## config.mk

```make
export PLATFORM = asap7
export DESIGN_NAME = axis_output_serializer
export DESIGN_NICKNAME = d
export VERILOG_FILES = /design/src/rtl/axis_output_serializer_pkg.sv /design/src/rtl/axis_output_serializer.sv
export SDC_FILE = /design/constraint.sdc
export NUM_CORES = 1
export LEC_CHECK = 0
export BUFFER_PORTS_ARGS = -buffer_cell BUFx2_ASAP7_75t_R
export CAP_MARGIN = 25
export CORE_ASPECT_RATIO = 1.5
export CORE_MARGIN = 0.75
export CORE_UTILIZATION = 40
export CORNER = TC
export DETAILED_ROUTE_END_ITERATION = 7
export PLACE_DENSITY = 0.71
export SLEW_MARGIN = 20
export SYNTH_ARGS = -nofsm -noshare
export SYNTH_HDL_FRONTEND = slang
export SYNTH_SLANG_ARGS = --single-unit
```

## constraint.sdc

```tcl
# times in ps, capacitances in fF
create_clock -name aclk -period 231 [get_ports aclk]
set_clock_uncertainty 15 [all_clocks]
set_input_delay 11.55 -clock aclk [delete_from_list [all_inputs] [get_ports aclk]]
set_output_delay 11.55 -clock aclk [all_outputs]
set_load 1 [all_outputs]
```

## src/rtl/axis_output_serializer_pkg.sv

```systemverilog
// axis_output_serializer_pkg: default geometry and helpers for the output serializer
package axis_output_serializer_pkg;
  localparam int WORD_WIDTH_ACC_DEF = 32;
  localparam int S_WORDS_DEF = 16;
  localparam int M_WORDS_DEF = 4;
  localparam int TUSER_WIDTH_DEF = 8;
  localparam int I_IS_CONFIG_DEF = 0;
  function automatic bit is_pow2(input int v);
    return v > 0 && (v & (v - 1)) == 0;
  endfunction
endpackage

```

## src/rtl/axis_output_serializer.sv

```systemverilog
// axis_output_serializer: splits wide result beats into BEATS narrow AXI-stream words
// Define OUT_DROP_CONFIG_EN to swallow beats flagged by s_axis_tuser[I_IS_CONFIG].
module axis_output_serializer
  import axis_output_serializer_pkg::*;
#(
  parameter int WORD_WIDTH_ACC = WORD_WIDTH_ACC_DEF,
  parameter int S_WORDS = S_WORDS_DEF,
  parameter int M_WORDS = M_WORDS_DEF,
  parameter int TUSER_WIDTH = TUSER_WIDTH_DEF,
  parameter int I_IS_CONFIG = I_IS_CONFIG_DEF
) (
  input  logic aclk,
  input  logic aresetn,
  output logic s_axis_tready,
  input  logic s_axis_tvalid,
  input  logic s_axis_tlast,
  input  logic [TUSER_WIDTH-1:0] s_axis_tuser,
  input  logic [WORD_WIDTH_ACC*S_WORDS-1:0] s_axis_tdata,
  input  logic m_axis_tready,
  output logic m_axis_tvalid,
  output logic m_axis_tlast,
  output logic [WORD_WIDTH_ACC*M_WORDS-1:0] m_axis_tdata,
  output logic [WORD_WIDTH_ACC*M_WORDS/8-1:0] m_axis_tkeep
);
  localparam int BEATS = S_WORDS / M_WORDS;
  localparam int CW = BEATS > 1 ? $clog2(BEATS) : 1;
  localparam int SW = WORD_WIDTH_ACC * M_WORDS;
  if (!is_pow2(BEATS) || BEATS < 2 || S_WORDS % M_WORDS != 0) begin : g_bad_geometry
    $error("axis_output_serializer: S_WORDS/M_WORDS must be a power of 2 >= 2");
  end
  logic full, last_r, last_slice, load;
  logic [CW-1:0] cnt;
  logic [WORD_WIDTH_ACC*S_WORDS-1:0] buf_q;
  logic unused_tuser;
  assign unused_tuser = ^s_axis_tuser;
  assign last_slice = cnt == CW'(BEATS - 1);
  assign s_axis_tready = aresetn && (!full || (m_axis_tready && last_slice));
`ifdef OUT_DROP_CONFIG_EN
  assign load = s_axis_tvalid && s_axis_tready && !s_axis_tuser[I_IS_CONFIG];
`else
  assign load = s_axis_tvalid && s_axis_tready;
`endif
  assign m_axis_tvalid = full;
  assign m_axis_tlast = last_r && last_slice;
  assign m_axis_tdata = buf_q[int'(cnt) * SW +: SW];
  assign m_axis_tkeep = '1;
  // a load on the final slice overrides the drain, giving bubble-free back-to-back beats
  always_ff @(posedge aclk) begin
    if (!aresetn) begin
      full <= 1'b0;
      last_r <= 1'b0;
      cnt <= '0;
    end else if (load) begin
      buf_q <= s_axis_tdata;
      last_r <= s_axis_tlast;
      cnt <= '0;
      full <= 1'b1;
    end else if (full && m_axis_tready) begin
      cnt <= last_slice ? '0 : cnt + 1'b1;
      full <= !last_slice;
    end
  end
endmodule

```

# After elaboration in Yosys (flattened, before gate mapping)
# Cells that the tools add are included.
# W data, S select, Z words.
word_totals:
  regBits: 516
  output_inout_bits: 147
  wordCells: 22
classes:
  n_addsub: 1
  eq_ne: 1
  shift: 1
  mux: 3
  n_bitwise: 1
  reduce_logical: 11
ops:
  columns: ["operator", "count"]
  rows:
  - ["$shiftx A512 B10 Y128", 1]
  - ["$logic_and A1 B1 Y1", 5]
  - ["$add A2 B1 Y2 const B", 1]
  - ["$eq A2 B2 Y1 const B", 1]
  - ["$logic_not A1 Y1", 2]
  - ["$mux W1", 2]
  - ["$mux W2", 1]
  - ["$reduce_and A2 Y1", 1]
  - ["$reduce_bool A2 Y1", 1]
  - ["$reduce_or A2 Y1", 1]
  - ["$logic_or A1 B1 Y1", 1]
  - ["$not A1 Y1", 1]

# Depth between registers and ports, before layout
# Gate-level depths: netlist (run 1).
depth:
  ltp_word: 6
  mapped_depth: 7

# Least setup slack after synthesis (run 1)
# Ideal clock, no wire load.
synth_path:
  path_kind: "register to register"
  start: "register cnt[1]"
  end: "register buf_q[144]"
  arrival_time_ps: 221.1
  required_ps: 196.2
  slack_ps: -24.9
  stages_incl_launch_ff: 7
  synth_period_minus_slack_ps: 255.9
  cell_sequence: "DFFHQNx1 INVx2 AO31x2 AND2x2 BUFx3 BUFx3 AO21x1"
synth_via:
  elab_chain_len: 6
synth_lines:
  columns: ["item", "line_no", "source"]
  rows:
  - ["from (decl)", "axis_output_serializer.sv:32", "logic [CW-1:0] cnt;"]
  - ["from (signal assigned)", "axis_output_serializer.sv:59", "cnt <= last_slice ? '0 : cnt + 1'b1;"]
  - ["$eq A2 B2 Y1", "axis_output_serializer.sv:36", "assign last_slice = cnt == CW'(BEATS - 1);"]
  - ["$logic_and A1 B1 Y1", "axis_output_serializer.sv:37", "assign s_axis_tready = aresetn && (!full || (m_axis_tready && last_slice));"]
  - ["$logic_or A1 B1 Y1", "axis_output_serializer.sv:37", null]
  - ["$logic_and A1 B1 Y1", "axis_output_serializer.sv:37", null]
  - ["$logic_and A1 B1 Y1", "axis_output_serializer.sv:41", "assign load = s_axis_tvalid && s_axis_tready;"]
  - ["$reduce_and A2 Y1 (no source line)", null, null]
  - ["to (signal assigned)", "axis_output_serializer.sv:54", "buf_q <= s_axis_tdata;"]
  - ["to (decl)", "axis_output_serializer.sv:33", "logic [WORD_WIDTH_ACC*S_WORDS-1:0] buf_q;"]
# Every way passes these cells.
# A chain may end at the register's enable or synchronous reset.

# Final worst setup path (run 1)
layout_path:
  start: "register cnt[0]"
  end: "output m_axis_tdata[116]"
layout_via:
  elab_chain_len: 1
layout_lines:
  columns: ["item", "line_no", "source"]
  rows:
  - ["$shiftx A512 B10 Y128", "axis_output_serializer.sv:45", "assign m_axis_tdata = buf_q[int'(cnt) * SW +: SW];"]
  - ["to (decl)", "axis_output_serializer.sv:22", "output logic [WORD_WIDTH_ACC*M_WORDS-1:0] m_axis_tdata,"]
# Every way passes these cells.

==> results.rst, run 1 <==
.. list-table::
   :header-rows: 1

   * - Metric
     - Value
   * - Maximum clock insertion buffer count
     - 3
   * - Cell type of the slowest stage on the worst timing path
     - DFFHQNx3_ASAP7_75t_R
   * - Number of unique standard cell types used by synthesis
     - 22
   * - Violations in the final reports
     - hold timing, setup timing
   * - Number of global-route vias before repair
     - 29300
   * - Worst IR Drop VDD
     - 0.00678 V
   * - HPWL after DPL
     - 7.01 mm
   * - Count of yosys warnings during synthesis
     - 1
   * - Register area share after synthesis
     - 43.4%
   * - Worst hold slack across all endpoints
     - -55.5 ps
   * - Power density of the placed cells
     - roughly 15000 mW/mm^2
   * - Root buffer cell
     - BUFx8_ASAP7_75t_R
   * - Ant diodes
     - 0
   * - Clock latency of the later-clocked register in the worst-skew pair
     - approximately 110 ps
   * - Crit-path max cell delay
     - 80 ps
   * - Total standard cell area after synthesis
     - 347 um^2
   * - Maximum frequency from static timing analysis
     - 2550 MHz
   * - Starting Density
     - 40.2%
   * - Synthesis-to-layout area growth
     - 59.4%
   * - Number of filler cells placed in the layout
     - 2938
   * - Synthesized instance count
     - 2732
   * - Leading cell type in the layout, fill and taps excluded
     - BUFx2_ASAP7_75t_R
   * - Number of search-and-repair iterations in the first detailed-routing pass
     - 6
   * - Crit path capture type
     - output port
   * - Average instance area after synthesis
     - about 0.13 um^2
   * - Total buffers and inverters traversed by the critical path
     - 4
   * - Hold violation count in the final report
     - 371
   * - Net total in the final layout
     - 5544
   * - Total via count after detailed routing
     - 38200
   * - Run status
     - finished with violations
   * - Crit-path cells
     - BUFx12f > BUFx3 > BUFx16f > OA211x2 > AO21x1 > BUFx2
   * - Largest delay contributor family on the critical path
     - buffers and inverters
   * - Sw frac
     - 28.9%
   * - Final wirelength
     - 13.4 mm
   * - DIE AREA
     - 959 um^2
   * - Peak fanout along the critical path
     - 25
   * - Total congestion overflow after global routing
     - 0
   * - Number of cells in the finished layout apart from fillers
     - between 5000 and 6000
   * - H-tree depth
     - 1
   * - RSZ-0062 raised after global routing
     - yes
   * - Min Clock Period, post-route
     - 392 ps
   * - Proportion of power drawn by the clock network
     - between 20% and 30%
   * - DRC violation total after the first TritonRoute iteration
     - 874
   * - Floorplan Core Area
     - 861 um^2
   * - Post-layout total power
     - approximately 0.0081 W
   * - Arrival time reported for the critical path endpoint
     - about 370 ps
   * - Cell leakage power
     - 527 nW
   * - Number of buffers inserted during clock tree synthesis
     - 26
   * - Die span in y
     - 37.5 um
   * - Share of total power in combinational logic
     - 30.5%
   * - Post-DR vias/cell
     - 7.19
   * - Number of top-level design ports
     - approximately 670
   * - Headroom to the max-slew limit
     - a little under 70%
   * - Placement Rows
     - 133
   * - Part of the total power dissipated in sequential elements
     - 45.0%
   * - Period utilisation layout
     - 170%
   * - Type of the worst min-delay path
     - primary input to flop
   * - Proportion of layout cells with a drive suffix above 1
     - 54.1%
   * - P_sw
     - around 0.0023 W
   * - Number of clock sinks seen by CTS
     - ~520
   * - Worst-path clk slew
     - 24 ps
   * - Residual DRC count
     - 0
   * - Number of maximum-capacitance constraint violations
     - 0
   * - ANT nets after route
     - 0
   * - IO Port Bufs
     - about 650
   * - Placed cell count
     - 3555
   * - Internal cell power
     - 0.00578 W
   * - Actual transition at the worst max-transition pin
     - around 100 ps
   * - TritonCTS clock tree
     - built
   * - Most frequent cells in the layout
     - BUFx2_ASAP7_75t_R (2173), AO21x1_ASAP7_75t_R (770), DFFHQNx1_ASAP7_75t_R (514)
   * - Post-detailed-route wirelength per cell
     - 2.53 um
   * - CP Data Required Time
     - 204 ps
   * - First-pass GRT wire length
     - around 15 mm
   * - Number of pins with negative max-slew slack in the final report
     - 0
   * - Startpoint type of the worst setup path
     - flop
   * - Internal reg-to-reg setup slack
     - -115 ps
   * - Final Wtd Congestion
     - a little under 0.6
   * - Total global-route track usage
     - about 12%
   * - Critical path class
     - flop to output port
   * - Pin count of the biggest net entering global routing
     - 70
   * - Number of synthesized register bits
     - between 500 and 600
   * - Post-route worst setup slack
     - -161 ps
   * - Die Width
     - 25.5 um
   * - Finish-stage setup viols
     - 647
worst min-delay path, cell delays in order:
cell,delay (ps)
BUFx2_ASAP7_75t_R,15
BUFx2_ASAP7_75t_R,17
BUFx2_ASAP7_75t_R,18
AO21x1_ASAP7_75t_R,20
synthesized netlist by cell type:
cell / count / area [um^2]
AND2x2_ASAP7_75t_R: 4 / 0.350
AND3x1_ASAP7_75t_R: 257 / 22.5
AND4x1_ASAP7_75t_R: 2 / 0.204
AO21x1_ASAP7_75t_R: 770 / 67.4
AO31x2_ASAP7_75t_R: 1 / 0.233
AO32x1_ASAP7_75t_R: 1 / 0.117
AOI21x1_ASAP7_75t_R: 257 / 30.0
BUFx12f_ASAP7_75t_R: 24 / 6.30
BUFx2_ASAP7_75t_R: 157 / 11.4
BUFx3_ASAP7_75t_R: 84 / 7.35
BUFx4f_ASAP7_75t_R: 1 / 0.117
BUFx6f_ASAP7_75t_R: 5 / 0.729
DFFHQNx1_ASAP7_75t_R: 516 / 150
INVx1_ASAP7_75t_R: 262 / 11.5
INVx2_ASAP7_75t_R: 1 / 0.0583
NAND2x1_ASAP7_75t_R: 129 / 11.3
NAND2x2_ASAP7_75t_R: 1 / 0.146
NOR2x1_ASAP7_75t_R: 128 / 11.2
OA211x2_ASAP7_75t_R: 128 / 14.9
OA21x2_ASAP7_75t_R: 1 / 0.102
OR3x1_ASAP7_75t_R: 2 / 0.175
TIEHIx1_ASAP7_75t_R: 1 / 0.0437
power groups by stage:
stage / sequential [W] / combinational [W] / clock [W]
2_1_floorplan: 0.00368 / 0.00130 / 0
3_3_place_gp: 0.00371 / 0.00172 / 0
3_5_place_dp: 0.00372 / 0.00173 / 0
4_1_cts: 0.00363 / 0.00203 / 0.00199
5_1_grt: 0.00367 / 0.00255 / 0.00206
6_report: 0.00365 / 0.00248 / 0.00200
timing repair:
item                                    in CTS  in global routing
setup buffers                               24                  8
hold buffers                               731                885
pin swaps                                   17                 18
cloned                                      18                 37
gates resized for setup                    155                183
endpoints found under the hold margin      516                516
endpoints found under the setup margin     647                647
logic make-up (layout without fill, tap and decap cells):
| kind of cell | after synthesis | in the layout | synth area share, % |
|---|---|---|---|
| other | 1 | 16 | 0.0126 |
| flip-flops | 516 | 516 | 43.4 |
| AO/OA/AOI/OAI | 1158 | 1158 | 32.5 |
| AND/OR/NAND/NOR | 523 | 524 | 13.2 |
| buffers and inverters | 534 | 2824 | 10.8 |
metal layers:
layer	vias up	share of wire, %	track usage [%]	wire, um
M1	13800	-	-	-
M2	19600	29	26.9	3870
M3	4040	52	27.3	6940
M4	697	14	3.32	1870
M5	4	5.5	2.90	742
M6	2	0	0	0
M7	-	0.0074	0	1
final timing paths:
check	start	end	depth (start not counted)
worst min-delay path	s_axis_tdata[370]	buf_q[370]$_DFFE_PP_	4
worst max register to register	cnt[0]$_SDFFE_PP0P_	buf_q[483]$_DFFE_PP_	9
worst min register to register	buf_q[98]$_DFFE_PP_	buf_q[98]$_DFFE_PP_	2
worst max-delay path	cnt[0]$_SDFFE_PP0P_	m_axis_tdata[116]	6
stage by stage:
step	setup WS, ps	TNS (ps)	area (um^2)	hold WS (ps)	utilization (%)
floorplan	-22.8	-11051	349	-1.40	-
global placement	-57.6	-26863	398	21.3	46.2
detailed placement	-58.9	-26609	398	21.6	46.2
CTS	-159	-61494	475	-81.7	55.1
global route	-172	-71828	552	-59.1	64.1
finish	-161	-65496	552	-55.5	64.1
layout make-up:
cell class                 count  area, um^2  area share, %
tie                           16       0.700          0.127
sequential                   516         151           27.3
clock buffer                  41        11.1           2.00
tap                          266        7.76           1.40
timing repair buffer        2514         209           37.9
multi-input combinational   1682         160           29.0
clock inverter                 6        1.08          0.195
inverter                     263        11.6           2.09
registers in the layout, indices dropped and copies added, names as in the netlist:
register and cells:
cnt 2, buf_q 512, last_r 1, m_axis_tvalid 1
Note: power is estimated with default switching activity, not from simulation.
==> inputs of run 2 (changes only) <==
--- a/config.mk
+++ b/config.mk
@@ -12,7 +12,7 @@
 export CORE_UTILIZATION = 40
 export CORNER = TC
 export DETAILED_ROUTE_END_ITERATION = 7
-export PLACE_DENSITY = 0.71
+export PLACE_DENSITY = 0.66
 export SLEW_MARGIN = 20
 export SYNTH_ARGS = -nofsm -noshare
 export SYNTH_HDL_FRONTEND = slang
==> results.rst, run 2 (synthesis gave the netlist of run 1 again) <==
.. list-table::
   :header-rows: 1

   * - Metric
     - Value
   * - Crit-path max cell delay
     - 75 ps (was 80 ps)
   * - Placed cell count
     - 3546 (was 3555)
   * - Worst IR Drop VDD
     - 0.00642 V (was 0.00678 V)
   * - M2 Wirelength
     - 3.88 mm (was 3.87 mm)
   * - Die Width
     - 25.5 um (unchanged)
   * - Cell type of the slowest stage on the worst timing path
     - DFFHQNx3_ASAP7_75t_R (unchanged)
   * - Number of filler cells placed in the layout
     - 3372 (was 2938)
   * - Synthesis-to-layout area growth
     - 54.6% (was 59.4%)
   * - IO Port Bufs
     - 647 (unchanged)
   * - Startpoint type of the worst setup path
     - flop (unchanged)
   * - RSZ-0062 raised after global routing
     - yes (unchanged)
   * - Crit path top cell by count
     - BUFx3_ASAP7_75t_R
   * - Maximum clock insertion buffer count
     - 3 (unchanged)
   * - Crit-path cells
     - BUFx3 > BUFx10 > AO21x1 > BUFx3 (was BUFx12f > BUFx3 > BUFx16f > OA211x2 > AO21x1 > BUFx2)
   * - Routed length on M3
     - 6.37 mm (was 6.94 mm)
   * - Placement Rows
     - 133 (unchanged)
   * - Violations in the final reports
     - hold timing, setup timing (unchanged)
   * - Pin count of the biggest net entering global routing
     - 83 (was 70)
   * - Number of cells in the finished layout apart from fillers
     - 5220 (was 5304)
   * - Period utilisation layout
     - 177% (was 170%)
   * - Worst hold slack across all endpoints
     - -55.1 ps (was -55.5 ps)
   * - DIE AREA
     - 959 um^2 (unchanged)
   * - Number of buffers inserted during clock tree synthesis
     - 27 (was 26)
   * - Type of the worst min-delay path
     - primary input to flop (unchanged)
   * - Arrival time reported for the critical path endpoint
     - 382 ps (was 365 ps)
   * - Crit path capture type
     - output port (unchanged)
   * - Critical path class
     - flop to output port (unchanged)
   * - Headroom to the max-slew limit
     - 31.7% (was 68.7%)
   * - Post-layout total power
     - 0.00793 W (was 0.00813 W)
   * - Number of clock sinks seen by CTS
     - 516 (unchanged)
   * - Worst-path clk slew
     - 21 ps (was 24 ps)
   * - Residual DRC count
     - 0 (unchanged)
   * - Hold violation count in the final report
     - 375 (was 371)
   * - DRC violation total after the first TritonRoute iteration
     - 763 (was 874)
   * - Number of search-and-repair iterations in the first detailed-routing pass
     - 4 (was 6)
   * - Cell leakage power
     - 494 nW (was 527 nW)
   * - Clock latency of the later-clocked register in the worst-skew pair
     - 107 ps (was 106 ps)
   * - Maximum frequency from static timing analysis
     - 2450 MHz (was 2550 MHz)
   * - First-pass GRT wire length
     - 15.4 mm (about the same)
   * - CP Data Required Time
     - 204 ps (about the same)
   * - Starting Density
     - 40.2% (unchanged)
   * - HPWL after DPL
     - 7.03 mm (was 7.01 mm)
   * - Top flop regs
     - buf_q: 512 flops, cnt: 2 flops (unchanged)
   * - Die span in y
     - 37.5 um (unchanged)
   * - TritonCTS clock tree
     - built (unchanged)
   * - Ant diodes
     - 0 (unchanged)
   * - Number of flip-flops in the largest register
     - 512 (unchanged)
   * - Net total in the final layout
     - 5461 (was 5544)
   * - Actual transition at the worst max-transition pin
     - 218 ps (was 100 ps)
   * - Finish-stage setup viols
     - 647 (unchanged)
   * - Post-route worst setup slack
     - -178 ps (was -161 ps)
   * - Number of global-route vias before repair
     - 28700 (was 29300)
   * - Proportion of layout cells with a drive suffix above 1
     - 53.0% (was 54.1%)
   * - Floorplan Core Area
     - 861 um^2 (unchanged)
   * - Cell area after layout
     - 536 um^2 (was 552 um^2)
   * - Dpl cell area
     - 397 um^2 (was 398 um^2)
   * - Total congestion overflow after global routing
     - 0 (unchanged)
   * - Setup TNS
     - -49663 ps (was -65496 ps)
   * - M4 wire len
     - 1.61 mm (was 1.87 mm)
   * - Leading cell type in the layout, fill and taps excluded
     - BUFx2_ASAP7_75t_R (unchanged)
   * - Final wirelength
     - 12.5 mm (was 13.4 mm)
   * - Register with the most flip-flops
     - buf_q (unchanged)
   * - Power density of the placed cells
     - 14800 mW/mm^2 (was 14700 mW/mm^2)
   * - Run status
     - finished with violations (unchanged)
   * - Peak fanout along the critical path
     - 82 (was 25)
   * - Root buffer cell
     - BUFx8_ASAP7_75t_R (unchanged)
   * - H-tree depth
     - 1 (unchanged)
   * - Most frequent cells in the layout
     - BUFx2_ASAP7_75t_R (2175), AO21x1_ASAP7_75t_R (770), DFFHQNx1_ASAP7_75t_R (514) (was BUFx2_ASAP7_75t_R (2173), AO21x1_ASAP7_75t_R (770), DFFHQNx1_ASAP7_75t_R (514))
   * - Final Wtd Congestion
     - 0.572 (was 0.586)
   * - Post-DR vias/cell
     - 6.96 (was 7.19)
   * - Total buffers and inverters traversed by the critical path
     - 3 (was 4)
   * - ANT nets after route
     - 0 (unchanged)
   * - Largest delay contributor family on the critical path
     - buffers and inverters (unchanged)
   * - Post-detailed-route wirelength per cell
     - 2.39 um (was 2.53 um)
   * - Total global-route track usage
     - 12.6% (was 12.5%)
   * - Number of pins with negative max-slew slack in the final report
     - 0 (unchanged)
   * - Number of top-level design ports
     - 672 (unchanged)
   * - Min Clock Period, post-route
     - 409 ps (was 392 ps)
   * - Number of maximum-capacitance constraint violations
     - 0 (unchanged)
   * - Total via count after detailed routing
     - 36300 (was 38200)
-- run 2: changes by cell type in the layout (fill, tap and decap cells not counted), sizes merged --
| cell | before | now |
|---|---|---|
| AND2 | 5 | 4 |
| INV | 267 | 271 |
| BUF | 2555 | 2469 |
| CKINVDC | 2 | 1 |
-- run 2: routing by layer --
layer | track usage (%) | share of wire [%] | up-vias
M5 | 3.18 | 4.7 | 2
M7 | 0 | 0 | -
M4 | 3.23 | 13 | 591
M2 | 28.5 | 31 | 18700
M6 | 0 | 0 | 0
M1 | - | - | 13600
M3 | 26.4 | 51 | 3392
-- run 2: area by class of cell --
type	count	area, um^2	area share [%]
tap	266	7.76	1.45
inverter	263	11.5	2.15
clock inverter	9	1.20	0.223
sequential	516	151	28.1
tie	16	0.700	0.131
multi-input combinational	1681	159	29.7
clock buffer	38	10.3	1.93
timing repair buffer	2431	194	36.3
-- run 2: tightest hold or removal path, cell delays in order --
cell	delay (ps)
BUFx2_ASAP7_75t_R	15
BUFx2_ASAP7_75t_R	21
AO21x1_ASAP7_75t_R	21
AND4x1_ASAP7_75t_R	16
-- run 2: worst paths after layout --
kind | from | slack (ps) | cells after the start | to
max | cnt[1]$_SDFFE_PP0P_ | -178 | 4 | m_axis_tdata[27]
min reg2reg | buf_q[401]$_DFFE_PP_ | 50 | 2 | buf_q[401]$_DFFE_PP_
min | m_axis_tready | -55 | 4 | cnt[0]$_SDFFE_PP0P_
max reg2reg | cnt[0]$_SDFFE_PP0P_ | -78 | 7 | buf_q[305]$_DFFE_PP_
-- run 2: repair_timing --
| action | 4_1_cts | 5_1_grt |
|---|---|---|
| setup buffers | 3 | 2 |
| cloned | 25 | 1 |
| gates resized for setup | 159 | 38 |
| hold buffers | 725 | 871 |
| endpoints found under the setup margin | 647 | 647 |
| pin swaps | 22 | 5 |
| hold endpoints to repair | 516 | 516 |
-- run 2: through the flow --
| stage | setup slack [ps] | utilization, % | hold WS, ps |
|---|---|---|---|
| after floorplan | -22.8 | - | -1.40 |
| after global placement | -59.4 | 46.1 | 21.3 |
| after detailed placement | -55.5 | 46.1 | 21.7 |
| after CTS | -156 | 54.6 | -83.5 |
| after global routing | -171 | 62.2 | -60.5 |
| final | -178 | 62.2 | -55.1 |
-- run 2: report_power, final --
part           internal [W]  switching [W]
registers           0.00334       0.000304
logic               0.00134        0.00100
clock network      0.000968       0.000977
==> inputs of run 3 (changes only) <==
--- a/config.mk
+++ b/config.mk
@@ -5,14 +5,13 @@
 export SDC_FILE = /design/constraint.sdc
 export NUM_CORES = 1
 export LEC_CHECK = 0
-export BUFFER_PORTS_ARGS = -buffer_cell BUFx2_ASAP7_75t_R
 export CAP_MARGIN = 25
 export CORE_ASPECT_RATIO = 1.5
 export CORE_MARGIN = 0.75
 export CORE_UTILIZATION = 40
 export CORNER = TC
 export DETAILED_ROUTE_END_ITERATION = 7
-export PLACE_DENSITY = 0.66
+export DONT_BUFFER_PORTS = 1
 export SLEW_MARGIN = 20
 export SYNTH_ARGS = -nofsm -noshare
 export SYNTH_HDL_FRONTEND = slang
==> results.rst, run 3 (synthesis gave the netlist of run 1 again) <==
.. list-table::
   :header-rows: 1

   * - Metric
     - Value
   * - Run status
     - finished with violations (unchanged)
   * - Violations in the final reports
     - hold timing, setup timing (unchanged)
   * - Cell area after layout
     - 470 um^2 (was 536 um^2)
   * - Peak fanout along the critical path
     - 23 (was 82)
   * - Crit path top cell by count
     - BUFx12f_ASAP7_75t_R (was BUFx3_ASAP7_75t_R)
   * - Number of global-route vias before repair
     - 25700 (was 28700)
   * - Most frequent cells in the layout
     - BUFx2_ASAP7_75t_R (1318), AO21x1_ASAP7_75t_R (768), DFFHQNx1_ASAP7_75t_R (514) (was BUFx2_ASAP7_75t_R (2175), AO21x1_ASAP7_75t_R (770), DFFHQNx1_ASAP7_75t_R (514))
   * - Ant diodes
     - 0 (unchanged)
   * - Number of pins with negative max-slew slack in the final report
     - 0 (unchanged)
   * - Worst setup path endpoint
     - m_axis_tdata[43] (was m_axis_tdata[27])
   * - Die Width
     - 25.5 um (unchanged)
   * - Clock latency of the later-clocked register in the worst-skew pair
     - 102 ps (was 107 ps)
   * - Crit-path cells
     - BUFx12f > BUFx6f > BUFx12f > OA211x2 > AO21x1 (was BUFx3 > BUFx10 > AO21x1 > BUFx3)
   * - Worst hold slack across all endpoints
     - -73.7 ps (was -55.1 ps)
   * - M4 wire len
     - 1.38 mm (was 1.61 mm)
   * - Placement Rows
     - 133 (unchanged)
   * - Floorplan Core Area
     - 861 um^2 (unchanged)
   * - Total global-route track usage
     - 11.8% (was 12.6%)
   * - RSZ-0062 raised after global routing
     - yes (unchanged)
   * - Cell leakage power
     - 434 nW (was 494 nW)
   * - Count of cells along the worst register-to-register path
     - 7 (unchanged)
   * - CP Data Required Time
     - 204 ps (about the same)
   * - Final wirelength
     - 11.0 mm (was 12.5 mm)
   * - Starting Density
     - 40.2% (unchanged)
   * - Total via count after detailed routing
     - 31700 (was 36300)
   * - Worst-path clk slew
     - 19 ps (was 21 ps)
   * - Pre-CTS WS
     - -56.7 ps (was -55.5 ps)
   * - Residual DRC count
     - 0 (unchanged)
   * - Type of the worst min-delay path
     - primary input to flop (unchanged)
   * - Proportion of layout cells with a drive suffix above 1
     - 42.6% (was 53.0%)
   * - DIE AREA
     - 959 um^2 (unchanged)
   * - Dpl cell area
     - 349 um^2 (was 397 um^2)
   * - Number of clock sinks seen by CTS
     - 516 (unchanged)
   * - Crit-path max cell delay
     - 75 ps (about the same)
   * - H-tree depth
     - 1 (unchanged)
   * - Cell type of the slowest stage on the worst timing path
     - DFFHQNx3_ASAP7_75t_R (unchanged)
   * - Number of maximum-capacitance constraint violations
     - 0 (unchanged)
   * - Final Wtd Congestion
     - 0.596 (was 0.572)
   * - Number of filler cells placed in the layout
     - 3578 (was 3372)
   * - Pin count of the biggest net entering global routing
     - 79 (was 83)
   * - Actual transition at the worst max-transition pin
     - 117 ps (was 218 ps)
   * - Period utilisation layout
     - 159% (was 177%)
   * - HPWL after DPL
     - 6.99 mm (was 7.03 mm)
   * - Synthesis-to-layout area growth
     - 35.7% (was 54.6%)
   * - Post-layout total power
     - 0.00753 W (was 0.00793 W)
   * - Crit path capture type
     - output port (unchanged)
   * - Arrival time reported for the critical path endpoint
     - 341 ps (was 382 ps)
   * - Headroom to the max-slew limit
     - 63.5% (was 31.7%)
   * - Critical path class
     - flop to output port (unchanged)
   * - Leading cell type in the layout, fill and taps excluded
     - BUFx2_ASAP7_75t_R (unchanged)
   * - Post-route worst setup slack
     - -136 ps (was -178 ps)
   * - Endpoint of the most critical register-to-register path
     - buf_q[144]$_DFFE_PP_ (was buf_q[305]$_DFFE_PP_)
   * - M2 Wirelength
     - 3.64 mm (was 3.88 mm)
   * - Maximum frequency from static timing analysis
     - 2720 MHz (was 2450 MHz)
   * - Internal reg-to-reg setup slack
     - -79 ps (was -78 ps)
   * - Largest delay contributor family on the critical path
     - buffers and inverters (unchanged)
   * - Net total in the final layout
     - 4537 (was 5461)
   * - Number of flip-flops in the largest register
     - 512 (unchanged)
   * - Cell depth of the worst setup path
     - 5 (was 4)
   * - Post-detailed-route wirelength per cell
     - 2.57 um (was 2.39 um)
   * - Startpoint type of the worst setup path
     - flop (unchanged)
   * - Register with the most flip-flops
     - buf_q (unchanged)
   * - Number of search-and-repair iterations in the first detailed-routing pass
     - 5 (was 4)
   * - Critical Path Source
     - cnt[0]$_SDFFE_PP0P_ (was cnt[1]$_SDFFE_PP0P_)
   * - Total buffers and inverters traversed by the critical path
     - 3 (unchanged)
   * - Worst IR Drop VDD
     - 0.00689 V (was 0.00642 V)
   * - Die span in y
     - 37.5 um (unchanged)
   * - Routed length on M3
     - 5.55 mm (was 6.37 mm)
   * - DRC violation total after the first TritonRoute iteration
     - 747 (was 763)
   * - Finish-stage setup viols
     - 647 (unchanged)
   * - Power density of the placed cells
     - 16000 mW/mm^2 (was 14800 mW/mm^2)
   * - Root buffer cell
     - BUFx8_ASAP7_75t_R (unchanged)
   * - Top flop regs
     - buf_q: 512 flops, cnt: 2 flops (unchanged)
   * - Number of buffers inserted during clock tree synthesis
     - 27 (unchanged)
   * - Total congestion overflow after global routing
     - 0 (unchanged)
   * - First-pass GRT wire length
     - 14.4 mm (was 15.4 mm)
   * - Maximum clock insertion buffer count
     - 3 (unchanged)
   * - Number of top-level design ports
     - 672 (unchanged)
   * - Min Clock Period, post-route
     - 367 ps (was 409 ps)
   * - Setup TNS
     - -42685 ps (was -49663 ps)
   * - TritonCTS clock tree
     - built (unchanged)
   * - Post-DR vias/cell
     - 7.37 (was 6.96)
   * - IO Port Bufs
     - 0 (was 647)
   * - ANT nets after route
     - 0 (unchanged)
   * - Number of cells on the worst hold path
     - 3 (was 4)
   * - Hold violation count in the final report
     - 516 (was 375)
   * - Reg2reg start
     - cnt[0]$_SDFFE_PP0P_ (unchanged)
run 3: cell types whose count changed in the layout (fill, tap and decap cells not counted), sizes merged:
cell  change
BUF     -922
INV       -3
run 3: layer usage:
metal,part of all wire [%],global-route usage (%),up-vias
M1,-,-,11800
M5,4.3,2.91,6
M6,0.054,0,2
M7,0,0,-
M3,50,25.0,2845
M4,12,3.89,449
M2,33,25.7,16600
run 3: through the flow:
step / hold slack, ps / utilization, % / std cells
floorplan: -1.40 / - / 2747
global placement: 1.65 / 40.6 / 2903
detailed placement: 0.957 / 40.6 / 2903
CTS: -95.4 / 47.6 / 3556
global route: -79.9 / 54.6 / 4295
finish: -73.7 / 54.6 / 4295
run 3: how the worst min path moves through the flow:
| stage | startpoint | endpoint | slack, ps |
|---|---|---|---|
| after detailed placement | aresetn | cnt[0]$_SDFFE_PP0P_ | 1 |
| after CTS | s_axis_tdata[163] | buf_q[163]$_DFFE_PP_ | -95 |
| after floorplan | aresetn | cnt[0]$_SDFFE_PP0P_ | -1 |
| final | s_axis_tdata[63] | buf_q[63]$_DFFE_PP_ | -74 |
| after global placement | aresetn | m_axis_tvalid$_SDFFE_PN0P_ | 2 |
| after global routing | s_axis_tdata[504] | buf_q[504]$_DFFE_PP_ | -80 |
run 3: tightest hold or removal path: stages:
cell and delay (ps):
BUFx2_ASAP7_75t_R 15, AND3x1_ASAP7_75t_R 14, AO21x1_ASAP7_75t_R 18
run 3: cell type report:
cell class              instances  area (um^2)  share of cell area (%)
clock inverters                 6        0.875                   0.186
repair buffers               1507          128                    27.3
inverters                     263         11.5                    2.45
flip-flops and latches        516          151                    32.0
tie cells                      16        0.700                   0.149
multi-input cells            1681          160                    34.0
well taps                     266         7.76                    1.65
clock buffers                  40         10.6                    2.25
run 3: report_power, final:
part	internal (W)	switching (W)
combinational	0.00107	0.000889
clock	0.000979	0.000955
sequential	0.00334	0.000306
run 3: timing repair:
action | in CTS | in global routing
setup endpoints to repair | 647 | 647
pin swaps | 36 | 16
gates cloned | 12 | 16
gates resized for setup | 87 | 77
hold buffers | 594 | 717
endpoints found under the hold margin | 516 | 516
setup buffers | 1 | 7
